===== config.mk =====
export PLATFORM = asap7
export DESIGN_NAME = mul_add_pipe_flat
export DESIGN_NICKNAME = d
export VERILOG_FILES = /design/src/rtl/mul_add_pipe_if.sv /design/src/rtl/mul_add_pipe.sv /design/src/flat_wrapper.sv
export SDC_FILE = /design/constraint.sdc
export NUM_CORES = 1
export LEC_CHECK = 0
export BUFFER_PORTS_ARGS = -buffer_cell BUFx2_ASAP7_75t_R
export CORE_MARGIN = 1
export CORE_UTILIZATION = 39
export CORNER = TC
export DETAILED_ROUTE_END_ITERATION = 16
export MAX_ROUTING_LAYER = M5
export SYNTH_ARGS = -nofsm -noshare
export SYNTH_HDL_FRONTEND = slang
export SYNTH_SLANG_ARGS = --single-unit

===== constraint.sdc =====
# times in ps, capacitances in fF
create_clock -name clk -period 680 [get_ports clk]
set_clock_uncertainty 15 [all_clocks]
set_input_delay 0 -clock clk [delete_from_list [all_inputs] [get_ports clk]]
set_output_delay 0 -clock clk [all_outputs]
set_load 5 [all_outputs]

===== src/rtl/mul_add_pipe_if.sv =====
// rtl/mul_add_pipe_if.sv - operand/result handshake bundle for mul_add_pipe
interface mul_add_pipe_if #(
    parameter int W     = 8,
    parameter int ACC_W = 24
);
    logic               in_valid;
    logic               in_ready;
    logic [1:0]         mode;
    logic [W-1:0]       a_in;
    logic [W-1:0]       b_in;
    logic               out_valid;
    logic               out_ready;
    logic [W:0]         s_out;
    logic [2*W-1:0]     p_out;
    logic [ACC_W-1:0]   acc_out;
    logic [1:0]         out_mode;

    modport master (
        output in_valid, mode, a_in, b_in, out_ready,
        input  in_ready, out_valid, s_out, p_out, acc_out, out_mode
    );

    modport slave (
        input  in_valid, mode, a_in, b_in, out_ready,
        output in_ready, out_valid, s_out, p_out, acc_out, out_mode
    );
endinterface


===== src/rtl/mul_add_pipe.sv =====
// rtl/mul_add_pipe.sv - pipelined add/multiply/accumulate unit with elastic stall
// Optional build macro OPERAND_ISOLATION_EN zeroes the operands of the unit a beat does not use.
module mul_add_pipe #(
    parameter int W      = 8,
    parameter int STAGES = 2,
    parameter int ACC_W  = 24
) (
    input  logic          clk,
    input  logic          rst,
    mul_add_pipe_if.slave bus
);
    localparam logic [1:0] MODE_ADD = 2'b00;
    localparam logic [1:0] MODE_MUL = 2'b01;
    localparam logic [1:0] MODE_MAC = 2'b10;
    localparam logic [1:0] MODE_CLR = 2'b11;

    logic en;
    logic accept;

    assign en          = !bus.out_valid || bus.out_ready;
    assign bus.in_ready = en;
    assign accept      = bus.in_valid && en;

    logic [W-1:0] add_a;
    logic [W-1:0] add_b;
    logic [W-1:0] mul_a;
    logic [W-1:0] mul_b;

`ifdef OPERAND_ISOLATION_EN
    always_comb begin
        add_a = '0;
        add_b = '0;
        mul_a = '0;
        mul_b = '0;
        if (bus.mode == MODE_ADD) begin
            add_a = bus.a_in;
            add_b = bus.b_in;
        end
        if (bus.mode == MODE_MUL || bus.mode == MODE_MAC) begin
            mul_a = bus.a_in;
            mul_b = bus.b_in;
        end
    end
`else
    always_comb begin
        add_a = bus.a_in;
        add_b = bus.b_in;
        mul_a = bus.a_in;
        mul_b = bus.b_in;
    end
`endif

    logic [W:0]     sum_in;
    logic [2*W-1:0] prod_in;

    assign sum_in  = {1'b0, add_a} + {1'b0, add_b};
    assign prod_in = {{W{1'b0}}, mul_a} * {{W{1'b0}}, mul_b};

    // Stage STAGES-1 is the output register; index 0 is loaded from the accepted beat.
    logic           pipe_valid [STAGES];
    logic [W:0]     pipe_s     [STAGES];
    logic [2*W-1:0] pipe_p     [STAGES];
    logic [1:0]     pipe_mode  [STAGES];

    logic           nxt_valid  [STAGES];
    logic [W:0]     nxt_s      [STAGES];
    logic [2*W-1:0] nxt_p      [STAGES];
    logic [1:0]     nxt_mode   [STAGES];

    always_comb begin
        for (int i = 0; i < STAGES; i++) begin
            nxt_valid[i] = 1'b0;
            nxt_s[i]     = '0;
            nxt_p[i]     = '0;
            nxt_mode[i]  = '0;
        end
        nxt_valid[0] = accept;
        nxt_s[0]     = sum_in;
        nxt_p[0]     = prod_in;
        nxt_mode[0]  = bus.mode;
        for (int i = 1; i < STAGES; i++) begin
            nxt_valid[i] = pipe_valid[i-1];
            nxt_s[i]     = pipe_s[i-1];
            nxt_p[i]     = pipe_p[i-1];
            nxt_mode[i]  = pipe_mode[i-1];
        end
    end

    // The accumulator moves together with the beat entering the output register,
    // so consecutive MACs chain without any forwarding hazard.
    logic [ACC_W-1:0] acc;
    logic [ACC_W-1:0] acc_nxt;

    always_comb begin
        acc_nxt = acc;
        if (nxt_valid[STAGES-1]) begin
            case (nxt_mode[STAGES-1])
                MODE_MAC: acc_nxt = acc + ACC_W'(nxt_p[STAGES-1]);
                MODE_CLR: acc_nxt = '0;
                default:  acc_nxt = acc;
            endcase
        end
    end

    always_ff @(posedge clk) begin
        if (rst) begin
            for (int i = 0; i < STAGES; i++) begin
                pipe_valid[i] <= 1'b0;
                pipe_s[i]     <= '0;
                pipe_p[i]     <= '0;
                pipe_mode[i]  <= '0;
            end
            acc <= '0;
        end else if (en) begin
            for (int i = 0; i < STAGES; i++) begin
                pipe_valid[i] <= nxt_valid[i];
                pipe_s[i]     <= nxt_s[i];
                pipe_p[i]     <= nxt_p[i];
                pipe_mode[i]  <= nxt_mode[i];
            end
            acc <= acc_nxt;
        end
    end

    assign bus.out_valid = pipe_valid[STAGES-1];
    assign bus.s_out     = pipe_s[STAGES-1];
    assign bus.p_out     = pipe_p[STAGES-1];
    assign bus.out_mode  = pipe_mode[STAGES-1];
    assign bus.acc_out   = acc;

endmodule

===== src/flat_wrapper.sv =====
// flat-port wrapper written by rule: the top's interface ports become plain ports
module mul_add_pipe_flat 
#(
    parameter int W      = 8,
    parameter int STAGES = 2,
    parameter int ACC_W  = 24
)
  (clk, rst, bus_in_valid, bus_mode, bus_a_in, bus_b_in, bus_out_ready, bus_in_ready, bus_out_valid, bus_s_out, bus_p_out, bus_acc_out, bus_out_mode);
  mul_add_pipe_if #(.W(W), .ACC_W(ACC_W)) bus_i ();
  input  logic clk;
  input  logic rst;
  input wire logic [$bits(bus_i.in_valid)-1:0] bus_in_valid;
  input wire logic [$bits(bus_i.mode)-1:0] bus_mode;
  input wire logic [$bits(bus_i.a_in)-1:0] bus_a_in;
  input wire logic [$bits(bus_i.b_in)-1:0] bus_b_in;
  input wire logic [$bits(bus_i.out_ready)-1:0] bus_out_ready;
  output wire logic [$bits(bus_i.in_ready)-1:0] bus_in_ready;
  output wire logic [$bits(bus_i.out_valid)-1:0] bus_out_valid;
  output wire logic [$bits(bus_i.s_out)-1:0] bus_s_out;
  output wire logic [$bits(bus_i.p_out)-1:0] bus_p_out;
  output wire logic [$bits(bus_i.acc_out)-1:0] bus_acc_out;
  output wire logic [$bits(bus_i.out_mode)-1:0] bus_out_mode;
  assign bus_i.in_valid = bus_in_valid;
  assign bus_i.mode = bus_mode;
  assign bus_i.a_in = bus_a_in;
  assign bus_i.b_in = bus_b_in;
  assign bus_i.out_ready = bus_out_ready;
  assign bus_in_ready = bus_i.in_ready;
  assign bus_out_valid = bus_i.out_valid;
  assign bus_s_out = bus_i.s_out;
  assign bus_p_out = bus_i.p_out;
  assign bus_acc_out = bus_i.acc_out;
  assign bus_out_mode = bus_i.out_mode;
  mul_add_pipe #(.W(W), .STAGES(STAGES), .ACC_W(ACC_W)) u_core (.clk(clk), .rst(rst), .bus(bus_i));
endmodule

* Word level (Yosys, flattened, before mapping)
Memory sizes are Yosys's and may differ from the RTL's. Cells that the tools add are included.
Storage, ports and cells: register bits after elaboration 24, bits in writable memories 56, input bits 22, word-level logic and storage cells 37, memories kept 4
Memories:
- u_core.pipe_p | depth 2, bits a word 16, rd ports 2, clocked after memory_dff 0, wr ports 2, RTL line mul_add_pipe.sv:62 | logic [2*W-1:0] pipe_p [STAGES];
- u_core.pipe_s | depth 2, bits a word 9, rd ports 2, clocked after memory_dff 0, wr ports 2, RTL line mul_add_pipe.sv:61 | logic [W:0] pipe_s [STAGES];
- u_core.pipe_mode | depth 2, bits a word 2, rd ports 2, clocked after memory_dff 0, wr ports 2, RTL line mul_add_pipe.sv:63 | logic [1:0] pipe_mode [STAGES];
- u_core.pipe_valid | depth 2, bits a word 1, rd ports 2, clocked after memory_dff 0, wr ports 2, RTL line mul_add_pipe.sv:60 | logic pipe_valid [STAGES];
Operators by class: add/subtract/negate cells 2, multipliers 1, equal/unequal tests 2, muxes and demuxes 14, bitwise operators 8, reduce and logical (&&, ||, !) cells 5
Operators by type and width (count):
- $pmux W24 S2 | 1
- $mux W16 | 2
- $add A24 B16 Y24 | 1
- $mux W9 | 2
- $mul A8 B8 Y16 | 1
- $add A8 B8 Y9 | 1
- $or A1 B1 Y1 | 8
- $mux W1 | 7
- $eq A2 B2 Y1 const B | 2
- $mux W2 | 2
- $reduce_and A3 Y1 | 1
- $reduce_bool A2 Y1 | 1
- $logic_and A1 B1 Y1 | 1
- $logic_not A1 Y1 | 1
- $logic_or A1 B1 Y1 | 1

* Depth between registers and ports, before layout
Gate-level depths: netlist of run 1.
word-level depth 6, depth in mapped cells 20

* Worst setup path before layout of run 1
Ideal clock, no wire load.
kind reg2reg, start point memory u_core.pipe_p[0][0] (netlist bit), end point register u_core.acc[23] (netlist: u_core.bus.acc_out[23]), library setup time 17.3 ps, arrival 671.6 ps, path slack -24.0 ps, stages on the path, launching flop included 21, path buffers 0, clock period less this slack 704.0 ps, cell sequence DFFHQNx1 -> OR2x2 -> FAx1 -> INVx1 -> MAJx2 -> MAJx2 -> MAJx2 -> MAJx2 -> FAx1 -> MAJx2 -> AOI221x1 -> AO211x2 -> NAND2x1 -> MAJx2 -> MAJx2 -> FAx1 -> OR4x1 -> OR3x1 -> OR4x1 -> XNOR2x1 -> AND2x2
RTL lines:
- start: declaration | RTL line mul_add_pipe.sv:62
- end signal: assignment | RTL line mul_add_pipe.sv:121 | acc <= acc_nxt;
- end: declaration | RTL line mul_add_pipe.sv:91 | logic [ACC_W-1:0] acc;

* Final worst setup path of run 1
start point register u_core.acc[0] (netlist: u_core.bus.acc_out[0]), end point register u_core.acc[23] (netlist: u_core.bus.acc_out[23])
On the way: word-level cells in the longest chain between the ends 2
Ends and longest elaborated chain:
- $add A24 B16 Y24 | RTL line mul_add_pipe.sv:98 | MODE_MAC: acc_nxt = acc + ACC_W'(nxt_p[STAGES-1]);
- $pmux W24 S2 | RTL line mul_add_pipe.sv:97 | case (nxt_mode[STAGES-1])
Every way passes these cells. A chain may end at the register's enable or synchronous reset.

==> results of run 1 <==
[registers in the layout, indices dropped and copies added (netlist names)]
| register | count |
|---|---|
| u_core.bus.acc_out | 24 |
| u_core.pipe_mode | 4 |
| u_core.pipe_p | 32 |
| u_core.pipe_s | 18 |
| u_core.pipe_valid | 2 |
[worst paths after layout]
| path | depth (start not counted) | slack, ps | end | from |
|---|---|---|---|---|
| max | 20 | 29 | u_core.bus.acc_out[23] | u_core.bus.acc_out[0] |
| min | 5 | 2 | u_core.pipe_s[0][4] | bus_b_in[4] |
| max reg2reg | 20 | 29 | u_core.bus.acc_out[23] | u_core.bus.acc_out[0] |
| min reg2reg | 2 | 53 | u_core.bus.acc_out[19] | u_core.bus.acc_out[19] |
[metal layers]
layer  part of all wire [%]  up-vias  GRT usage, %
M1                        -     2518             -
M2                       44     3397          17.7
M3                       47      231          13.4
M4                      6.0       45          1.35
M5                      2.1        0          1.81
M6                        0        0             -
M7                        0        -             -
[placed cells by master, fill, tap and decap left out, drive strengths merged, types with 2 or more instances in the layout]
cell | netlist | layout
AO21 | 16 | 16
AND3 | 22 | 22
AO221 | 4 | 4
XOR2 | 15 | 15
AND4 | 6 | 6
AND2 | 73 | 73
OR2 | 6 | 6
NOR2 | 26 | 26
AOI211 | 2 | 2
AO22 | 2 | 2
OAI22 | 6 | 6
BUF | 47 | 136
OAI21 | 8 | 8
INV | 132 | 137
OR3 | 19 | 19
MAJ | 23 | 23
NOR3 | 4 | 4
OR5 | 8 | 8
AO211 | 3 | 3
FA | 45 | 45
OA211 | 48 | 48
OR4 | 6 | 6
XNOR2 | 43 | 43
AOI22 | 3 | 3
AND5 | 3 | 3
AOI21 | 10 | 10
DFFHQN | 80 | 80
OA21 | 16 | 16
NAND2 | 78 | 78
[per-stage QoR]
step                      util, %  std cells  instance area [sq um]  hold slack, ps  total power [W]
final                        44.7        966                    103            2.48         0.000604
after global routing         44.7        966                    103            2.53         0.000629
after CTS                    44.6        963                    103           0.632         0.000607
after detailed placement     42.4        908                   97.9            21.0         0.000503
after global placement       42.4        908                   97.9            20.9         0.000502
after floorplan                 -        759                   91.8            4.40         0.000476
[logic make-up after synthesis]
kind of cell,Yosys count
buffers and inverters,179
adders and majority gates,68
AOI/OAI and AO/OA,123
xor gates and xnor gates,58
DFF,80
and+or+nand+nor,251
[worst max-delay path, cell delays in order, from the launching register on]
cell	delay (ps)
DFFHQNx1	57
OR2x2	29
FAx1	27
INVx1	16
MAJx2	30
MAJx2	30
MAJx2	29
MAJx2	30
FAx1	29
MAJx2	35
AOI221x1	21
AO211x2	34
NAND2x2	16
MAJx2	25
MAJx2	26
FAx1	24
OR4x1	46
OR3x1	37
OR4x1	47
XNOR2x1	15
AND2x2	21
[power breakdown]
group          internal, W  leakage, nW  total [W]  switching (W)
sequential        0.000170         17.9   0.000194      0.0000239
combinational     0.000154         67.2   0.000306       0.000153
clock            0.0000449         2.68   0.000104      0.0000589
[repair_timing]
| action | in CTS | in global routing |
|---|---|---|
| setup endpoints to repair | 0 | 2 |
| setup buffers | 0 | 2 |
| endpoints found under the hold margin | 26 | 1 |
| hold buffers | 39 | 1 |
| gates resized for setup | 0 | 0 |
[cell type report]
class,instances,area [sq um]
Sequential cell,80,23.3
Tap cell,112,3.27
Multi-Input combinational cell,500,59.2
Clock inverter,6,0.904
Inverter,132,5.79
Fill cell,1245,128
Timing Repair Buffer,126,9.36
Clock buffer,10,1.36
==> results.sh, run 1 <==
export IMPL_final_antenna_diode_count=0
export IMPL_share_of_synthesized_cell_area_in_full_adder_half_adder_and_majority_cells_pct=13.3
export IMPL_synth_compound_area_share_pct=16.2
export IMPL_global_route_wire_length_before_repair_microns=2800
export IMPL_cap_viol_max_count=0
export IMPL_detail_route_drc_violations=0
export IMPL_io_pins=75
export IMPL_dpl_worst_slack_ps=14.8
export IMPL_cts_sink_count=80
export IMPL_final_layout_size_suffix_gt1_share_pct=43.8
export IMPL_min_path_type="primary input to flip-flop"
export IMPL_start_util_pct=39.7
export IMPL_setup_tns_final_ps=0
export IMPL_clock_fmax_mhz=1540
export IMPL_layout_min_cycle_time_ps=651
export IMPL_grt_overflow=0
export IMPL_post_drt_wl_per_cell_microns=1.74
export IMPL_synth_distinct_cells=37
export IMPL_final_antenna_net_count=0
export IMPL_post_drt_via_cell_ratio=6.41
export IMPL_cp_max_fo=3
export IMPL_grt_max_degree=49
export IMPL_dr_first_iter_drc_count=161
export IMPL_worst_setup_hold_path_clk_slew_ps=31
export IMPL_cellLeakagePower_nw=87.7
export IMPL_power_density_mw_per_mm2=5850
export IMPL_max_slew_worst_pin_slew_ps=185
export IMPL_synthXorXnorAreaFrac_pct=10.2
export IMPL_synth_top_cells_by_count="INVx1, DFFHQNx1, NAND2x1, AND2x2, OA211x2"
export IMPL_row_count=56
export IMPL_yosysWarnings=1
export IMPL_layout_setup_ws_ps=29.1
export IMPL_port_buffers=74
export IMPL_total_nets_after_synthesis=826
export IMPL_design_core_area_sq_um=231
export IMPL_cts_max_level=3
export IMPL_cts_root_buf="BUFx4"
export IMPL_synth_ff_latch_count=80
export IMPL_detailroute_wirelength_m3_microns=795
export IMPL_worst_setup_path_type="flip-flop to flip-flop"
export IMPL_die_w_microns=17.3
export IMPL_synth_async_reset_ratio_pct=0
export IMPL_synth_largest_area_cell="DFFHQNx1"
export IMPL_ir_drop_mv=2.11
export IMPL_main_combinational_cell_family_by_area_after_synthesis="simple AND/OR/NAND/NOR gates"
export IMPL_worstPathArrival_ps=692
export IMPL_synth_yosys_seq_area_share_pct=25.4
export IMPL_m4_routed_wl_microns=101
export IMPL_syn_inst=759
export IMPL_clk_path_buf_depth=2
export IMPL_fp_dieH_microns=17.3
export IMPL_crit_required_ps=721
export IMPL_timing_final_hold_violations=0
export IMPL_grt_pass1_vias=5877
export IMPL_worstSkewPairLatency_ps=67
export IMPL_run_status="finished, final reports clean"
export IMPL_gp_routability_congestion=0.620
export IMPL_rsz_0062_raised_after_global_routing="no"
export IMPL_period_share_pct=95.7
export IMPL_worst_slew_margin_rel_pct=42.1
export IMPL_synthesis_area_sq_um=91.7
export IMPL_finalWirelength_microns=1680
export IMPL_finalSetupViolations=0
export IMPL_floorplan_die_area_sq_um=301
export IMPL_m2Wirelength_microns=749
export IMPL_setup_worst_path_end_class="flip-flop"
export IMPL_grt_total_usage_pct=9.12
export IMPL_area_growth_syn_to_layout_pct=12.6
export IMPL_detailedPlacementHpwl_microns=1280
export IMPL_post_synth_and_or_nand_nor_area_fraction_pct=24.9
export IMPL_num_vias=6191
export IMPL_syn_mean_instance_area_sq_um=0.121
export IMPL_cts_buffers=9
export IMPL_slew_viol_final=0
export IMPL_ys_dominant_reg_cell="DFFHQNx1"
export IMPL_nets=916
export IMPL_cts_tree="built"
export IMPL_post_synth_top_area_fraction_pct=25.4
export IMPL_synthTopCellsByArea="DFFHQNx1, FAx1, NAND2x1"
export IMPL_drt_pass1_iterations=4
export IMPL_most_frequent_cell_after_synthesis="INVx1"
export IMPL_worstSetupStartpointType="flip-flop"
(Power assumes the default switching activity.)
==> inputs of run 2 (changes only) <==
Settings changed: RECOVER_POWER set to 100, REMOVE_ABC_BUFFERS set to 1.
==> results.sh, run 2 (synthesis gave the netlist of run 1 again) <==
export IMPL_run_status="finished, final reports clean"
export IMPL_dpl_cell_area_sq_um=97.8
export IMPL_finalWirelength_microns=1640
export IMPL_die_w_microns=17.3
export IMPL_finalNonFillerCells=963
export IMPL_period_share_pct=96.8
export IMPL_cellLeakagePower_nw=86.6
export IMPL_num_vias=6176
export IMPL_worst_setup_path_type="flip-flop to flip-flop"
export IMPL_finalSetupViolations=0
export IMPL_cp_max_fo=3
export IMPL_critPathMaxStageDelay_ps=56
export IMPL_worstSkewPairLatency_ps=65
export IMPL_detailroute_wirelength_m3_microns=772
export IMPL_design_core_area_sq_um=231
export IMPL_global_route_wire_length_before_repair_microns=2720
export IMPL_detail_route_drc_violations=0
export IMPL_crit_buf_inv=1
export IMPL_start_util_pct=39.7
export IMPL_fp_dieH_microns=17.3
export IMPL_worstSetupStartpointType="flip-flop"
export IMPL_worst_r2r_cell_count=20
export IMPL_cts_max_level=3
export IMPL_layout_cells_most_common_list="INVx1, BUFx2, DFFHQNx1, NAND2x1, AND2x2"
export IMPL_power_density_mw_per_mm2=5680
export IMPL_m2Wirelength_microns=738
export IMPL_timing_final_hold_violations=0
export IMPL_cts_tree="built"
export IMPL_grt_total_usage_pct=8.85
export IMPL_clk_path_buf_depth=2
export IMPL_critPathMostFrequentCell="MAJx2"
export IMPL_post_drt_wl_per_cell_microns=1.70
export IMPL_io_pins=75
export IMPL_worst_setup_hold_path_clk_slew_ps=23
export IMPL_crit_cells=20
export IMPL_floorplan_die_area_sq_um=301
export IMPL_port_buffers=74
export IMPL_nets=915
export IMPL_m4_routed_wl_microns=89
export IMPL_slew_viol_final=0
export IMPL_cts_repair_resized=0
export IMPL_min_path_type="primary input to flip-flop"
export IMPL_final_antenna_diode_count=0
export IMPL_report_power_total_w=0.000581
export IMPL_layout_commonest_cell="INVx1"
export IMPL_layout_setup_ws_ps=21.4
export IMPL_critical_path_endpoint="u_core.bus.acc_out[23]"
export IMPL_drt_pass1_iterations=4
export IMPL_dr_first_iter_drc_count=121
export IMPL_ir_drop_mv=1.95
export IMPL_cts_root_buf="BUFx4"
export IMPL_critical_path_top_delay_family="adder cells"
export IMPL_post_drt_via_cell_ratio=6.41
export IMPL_cap_viol_max_count=0
export IMPL_setup_reg_to_reg_worst_slack_ps=21
export IMPL_row_count=56
export IMPL_crit_required_ps=718
export IMPL_r2r_start="u_core.bus.acc_out[0]"
export IMPL_final_antenna_net_count=0
export IMPL_worst_slew_margin_rel_pct=39.2
export IMPL_gp_routability_congestion=0.618
export IMPL_grt_pass1_vias=5854
export IMPL_grt_max_degree=45
export IMPL_maxUsedRoutingLayer="M5"
export IMPL_critical_path_cell_chain="OR2x2 > FAx1 > INVx1 > MAJx2 > MAJx2 > MAJx2 > MAJx2 > FAx1 > MAJx2 > AOI221x1 > AO211x2 > NAND2x1 > MAJx2 > MAJx2 > FAx1 > OR4x1 > OR3x1 > OR4x1 > XNOR2x1 > AND2x2"
export IMPL_timing_hold_ws_ps=4.28
export IMPL_crit_reg2reg_capture="u_core.bus.acc_out[23]"
export IMPL_worstPathArrival_ps=697
export IMPL_cp_slowest_cell="DFFHQNx1"
export IMPL_cts_buffers=9
export IMPL_setup_worst_path_end_class="flip-flop"
export IMPL_grt_overflow=0
export IMPL_final_layout_size_suffix_gt1_share_pct=43.4
export IMPL_dpl_worst_slack_ps=6.76
export IMPL_summed_area_of_non_filler_cells_in_the_final_layout_sq_um=102
export IMPL_dpl_cell_count=908
export IMPL_final_fill_count=1232
export IMPL_largest_register_ff_count=32
export IMPL_rsz_0062_raised_after_global_routing="yes"
export IMPL_regMostFlops="u_core.pipe_p"
export IMPL_worst_setup_path_startpoint="u_core.bus.acc_out[0]"
export IMPL_area_growth_syn_to_layout_pct=11.4
export IMPL_cts_sink_count=80
export IMPL_clock_fmax_mhz=1520
export IMPL_detailedPlacementHpwl_microns=1230
export IMPL_layout_min_cycle_time_ps=659
export IMPL_max_slew_worst_pin_slew_ps=195
[run 2: final cells by class]
type	instances	area [sq um]	share of cell area, %
Multi-Input combinational cell	500	59.1	57.8
Sequential cell	80	23.3	22.8
Timing Repair Buffer	125	9.26	9.06
Inverter	132	5.79	5.66
Tap cell	112	3.27	3.19
Clock buffer	14	1.46	1.43
[run 2: how the worst min path moves through the flow]
| stage | cells after the start | endpoint | start | slack (ps) |
|---|---|---|---|---|
| detailed placement | 2 | u_core.pipe_mode[0][1] | bus_mode[1] | 21 |
| global placement | 2 | u_core.pipe_mode[0][1] | bus_mode[1] | 21 |
| finish | 4 | u_core.pipe_s[0][0] | bus_b_in[0] | 4 |
| CTS | 4 | u_core.pipe_s[0][0] | bus_b_in[0] | 2 |
| floorplan | 1 | u_core.bus.acc_out[10] | rst | -20 |
| global route | 4 | u_core.pipe_s[0][0] | bus_b_in[0] | 1 |
[run 2: report_power, final]
group	internal (W)	switching, W	total [W]	leakage, nW
combinational	0.000153	0.000152	0.000305	67.0
sequential	0.000170	0.0000232	0.000193	17.9
clock	0.0000369	0.0000453	0.0000823	1.72
total	0.000361	0.000220	0.000581	86.6
[run 2: routing by layer]
| metal | global-route usage (%) | up-vias |
|---|---|---|
| M7 | - | - |
| M6 | - | 0 |
| M5 | 1.60 | 0 |
| M4 | 1.53 | 46 |
| M3 | 13.3 | 211 |
| M2 | 16.8 | 3404 |
| M1 | - | 2515 |
[run 2: what timing repair did]
item / in CTS / in global routing
hold endpoints to repair: 27 / 0
setup buffers: 0 / 3
hold buffers: 38 / 0
setup endpoints to repair: 0 / 3
[run 2: worst min-delay path, delay by kind of cell]
family                 cells  cell delay [ps]
buffers and inverters      2               38
XOR/XNOR                   1               29
AO/OA/AOI/OAI              1               29
[run 2: metrics by stage]
stage | util, % | setup TNS [ps]
finish | 44.2 | 0
global placement | 42.3 | 0
detailed placement | 42.3 | 0
global route | 44.2 | -2.05
CTS | 44.2 | 0
floorplan | - | -40.8
==> inputs of run 3 (changes only) <==
Settings changed: CELL_PAD_IN_SITES_DETAIL_PLACEMENT set to 1, CELL_PAD_IN_SITES_GLOBAL_PLACEMENT set to 2, CORE_UTILIZATION 39 to 35, PLACE_DENSITY_LB_ADDON set to 0.15.
==> results.sh, run 3 (synthesis gave the netlist of run 1 again) <==
export IMPL_clk_path_buf_depth=2
export IMPL_m4_routed_wl_microns=83
export IMPL_critPathMostFrequentCell="MAJx2"
export IMPL_gp_routability_congestion=0.611
export IMPL_finalSetupViolations=0
export IMPL_regMostFlops="u_core.pipe_p"
export IMPL_dr_first_iter_drc_count=163
export IMPL_crit_required_ps=718
export IMPL_layout_cells_most_common_list="INVx1, BUFx2, DFFHQNx1, NAND2x1, AND2x2"
export IMPL_cts_sink_count=80
export IMPL_io_pins=75
export IMPL_summed_area_of_non_filler_cells_in_the_final_layout_sq_um=102
export IMPL_final_layout_size_suffix_gt1_share_pct=43.5
export IMPL_cell_internal_pwr_w=0.000354
export IMPL_row_count=59
export IMPL_worst_slew_margin_rel_pct=12.9
export IMPL_run_status="finished, final reports clean"
export IMPL_area_growth_syn_to_layout_pct=11.6
export IMPL_cellLeakagePower_nw=86.7
export IMPL_min_path_type="primary input to flip-flop"
export IMPL_combinationalPowerShare_pct=52.8
export IMPL_setup_reg_to_reg_worst_slack_ps=11
export IMPL_power_share_clock_pct=13.8
export IMPL_die_w_microns=18.2
export IMPL_sequentialPowerShare_pct=33.3
export IMPL_worstPathArrival_ps=707
export IMPL_finalWirelength_microns=1860
export IMPL_power_density_mw_per_mm2=5670
export IMPL_detailedPlacementHpwl_microns=1400
export IMPL_floorplan_die_area_sq_um=331
export IMPL_max_slew_worst_pin_slew_ps=279
export IMPL_ir_drop_mv=1.83
export IMPL_critPathMaxStageDelay_ps=56
export IMPL_grt_overflow=0
export IMPL_crit_reg2reg_capture="u_core.bus.acc_out[23]"
export IMPL_worst_r2r_cell_count=20
export IMPL_post_drt_wl_per_cell_microns=1.92
export IMPL_layout_min_cycle_time_ps=669
export IMPL_setup_worst_path_end_class="flip-flop"
export IMPL_grt_total_usage_pct=9.12
export IMPL_start_util_pct=35.7
export IMPL_nets=913
export IMPL_rsz_0062_raised_after_global_routing="yes"
export IMPL_timing_final_hold_violations=0
export IMPL_clock_fmax_mhz=1490
export IMPL_post_drt_via_cell_ratio=6.53
export IMPL_cts_tree="built"
export IMPL_detail_route_drc_violations=0
export IMPL_cts_root_buf="BUFx4"
export IMPL_design_core_area_sq_um=257
export IMPL_cp_slowest_cell="DFFHQNx1"
export IMPL_final_antenna_net_count=0
export IMPL_cts_buffers=9
export IMPL_layout_commonest_cell="INVx1"
export IMPL_m2Wirelength_microns=839
export IMPL_layout_setup_ws_ps=10.9
export IMPL_worstSkewPairLatency_ps=65
export IMPL_dpl_cell_area_sq_um=98.1
export IMPL_layout_area_seq_sq_um=23.3
export IMPL_netSwitchingFraction_pct=39.0
export IMPL_multi_input_area_sq_um=59.2
export IMPL_slew_viol_final=0
export IMPL_netSwitchingPower_w=0.000226
export IMPL_min_from="bus_b_in[6]"
export IMPL_final_antenna_diode_count=0
export IMPL_dpl_worst_slack_ps=5.89
export IMPL_timing_hold_worst_endpoint="u_core.pipe_s[0][6]"
export IMPL_critical_path_cell_chain="OR2x2 > FAx1 > INVx1 > MAJx2 > MAJx2 > MAJx2 > MAJx2 > FAx1 > MAJx2 > AOI221x1 > AO211x2 > NAND2x2 > MAJx2 > MAJx2 > FAx1 > OR4x1 > OR3x1 > OR4x1 > XNOR2x1 > AND2x2"
export IMPL_cap_viol_max_count=0
export IMPL_worstSetupStartpointType="flip-flop"
export IMPL_cp_max_fo=4
export IMPL_port_buffers=74
export IMPL_grt_max_degree=63
export IMPL_largest_register_ff_count=32
export IMPL_cts_max_level=3
export IMPL_worst_setup_hold_path_clk_slew_ps=25
export IMPL_fp_dieH_microns=18.2
export IMPL_global_route_wire_length_before_repair_microns=3010
export IMPL_detailroute_wirelength_m3_microns=888
export IMPL_drt_pass1_iterations=2
export IMPL_num_vias=6318
export IMPL_worst_setup_path_type="flip-flop to flip-flop"
export IMPL_grt_pass1_vias=6237
export IMPL_final_fill_count=1650
export IMPL_period_share_pct=98.4
export IMPL_worstHoldPathCells=4
export IMPL_r2r_start="u_core.pipe_p[0][0]"
==> run 3: power by group through the flow <==
stage | combinational [W] | clock (W) | sequential (W)
after floorplan | 0.000269 | 0 | 0.000196
after CTS | 0.000310 | 0.0000823 | 0.000194
after global placement | 0.000302 | 0 | 0.000200
final | 0.000307 | 0.0000804 | 0.000193
after global routing | 0.000324 | 0.0000865 | 0.000195
after detailed placement | 0.000305 | 0 | 0.000200
==> run 3: how the worst max path moves through the flow <==
| stage | start | endpoint | depth (start not counted) |
|---|---|---|---|
| floorplan | u_core.pipe_p[0][0] | u_core.bus.acc_out[23] | 20 |
| global placement | u_core.bus.acc_out[0] | u_core.bus.acc_out[23] | 20 |
| detailed placement | u_core.bus.acc_out[0] | u_core.bus.acc_out[23] | 20 |
| CTS | u_core.bus.acc_out[0] | u_core.bus.acc_out[23] | 20 |
| global route | u_core.pipe_p[0][0] | u_core.bus.acc_out[23] | 20 |
| finish | u_core.pipe_p[0][0] | u_core.bus.acc_out[23] | 20 |
==> run 3: worst max-delay path: cells and delay by family, from the launching register on <==
family / cells / cell delay [ps]
buffers and inverters: 1 / 16
xor gates and xnor gates: 1 / 15
adders and majority gates: 10 / 291
and+or+nand+nor: 6 / 200
AOI/OAI and AO/OA: 2 / 63
DFF: 1 / 56
==> run 3: layer usage <==
metal	up-vias	part of all wire, %	GRT usage, %
M7	-	0	-
M6	0	0	-
M5	0	2.4	1.63
M4	45	4.5	1.39
M3	192	48	14.0
M2	3571	45	17.1
M1	2510	-	-
==> run 3: area by class of cell <==
class                   count  area share [%]
inverters                 132            5.66
multi-input cells         500            57.9
clock buffers              11            1.13
flip-flops and latches     80            22.8
well taps                 118            3.36
repair buffers            123            8.95
clock inverters             3           0.214
==> run 3: what timing repair did <==
| item | 4_1_cts | 5_1_grt |
|---|---|---|
| resized for setup | 0 | 1 |
| hold buffers | 33 | 1 |
| endpoints found under the setup margin | 0 | 3 |
| endpoints found under the hold margin | 25 | 1 |
| setup buffers | 0 | 5 |
==> run 3: stage by stage <==
step	TNS [ps]	cells	hold WS, ps	power (W)	utilization [%]
finish	0	967	1.25	0.000581	39.8
global route	-19.6	967	0.143	0.000606	39.8
CTS	0	961	0.302	0.000586	39.6
detailed placement	0	914	21.4	0.000505	38.1
global placement	0	914	20.8	0.000502	38.1
floorplan	-40.8	712	-20.3	0.000465	-
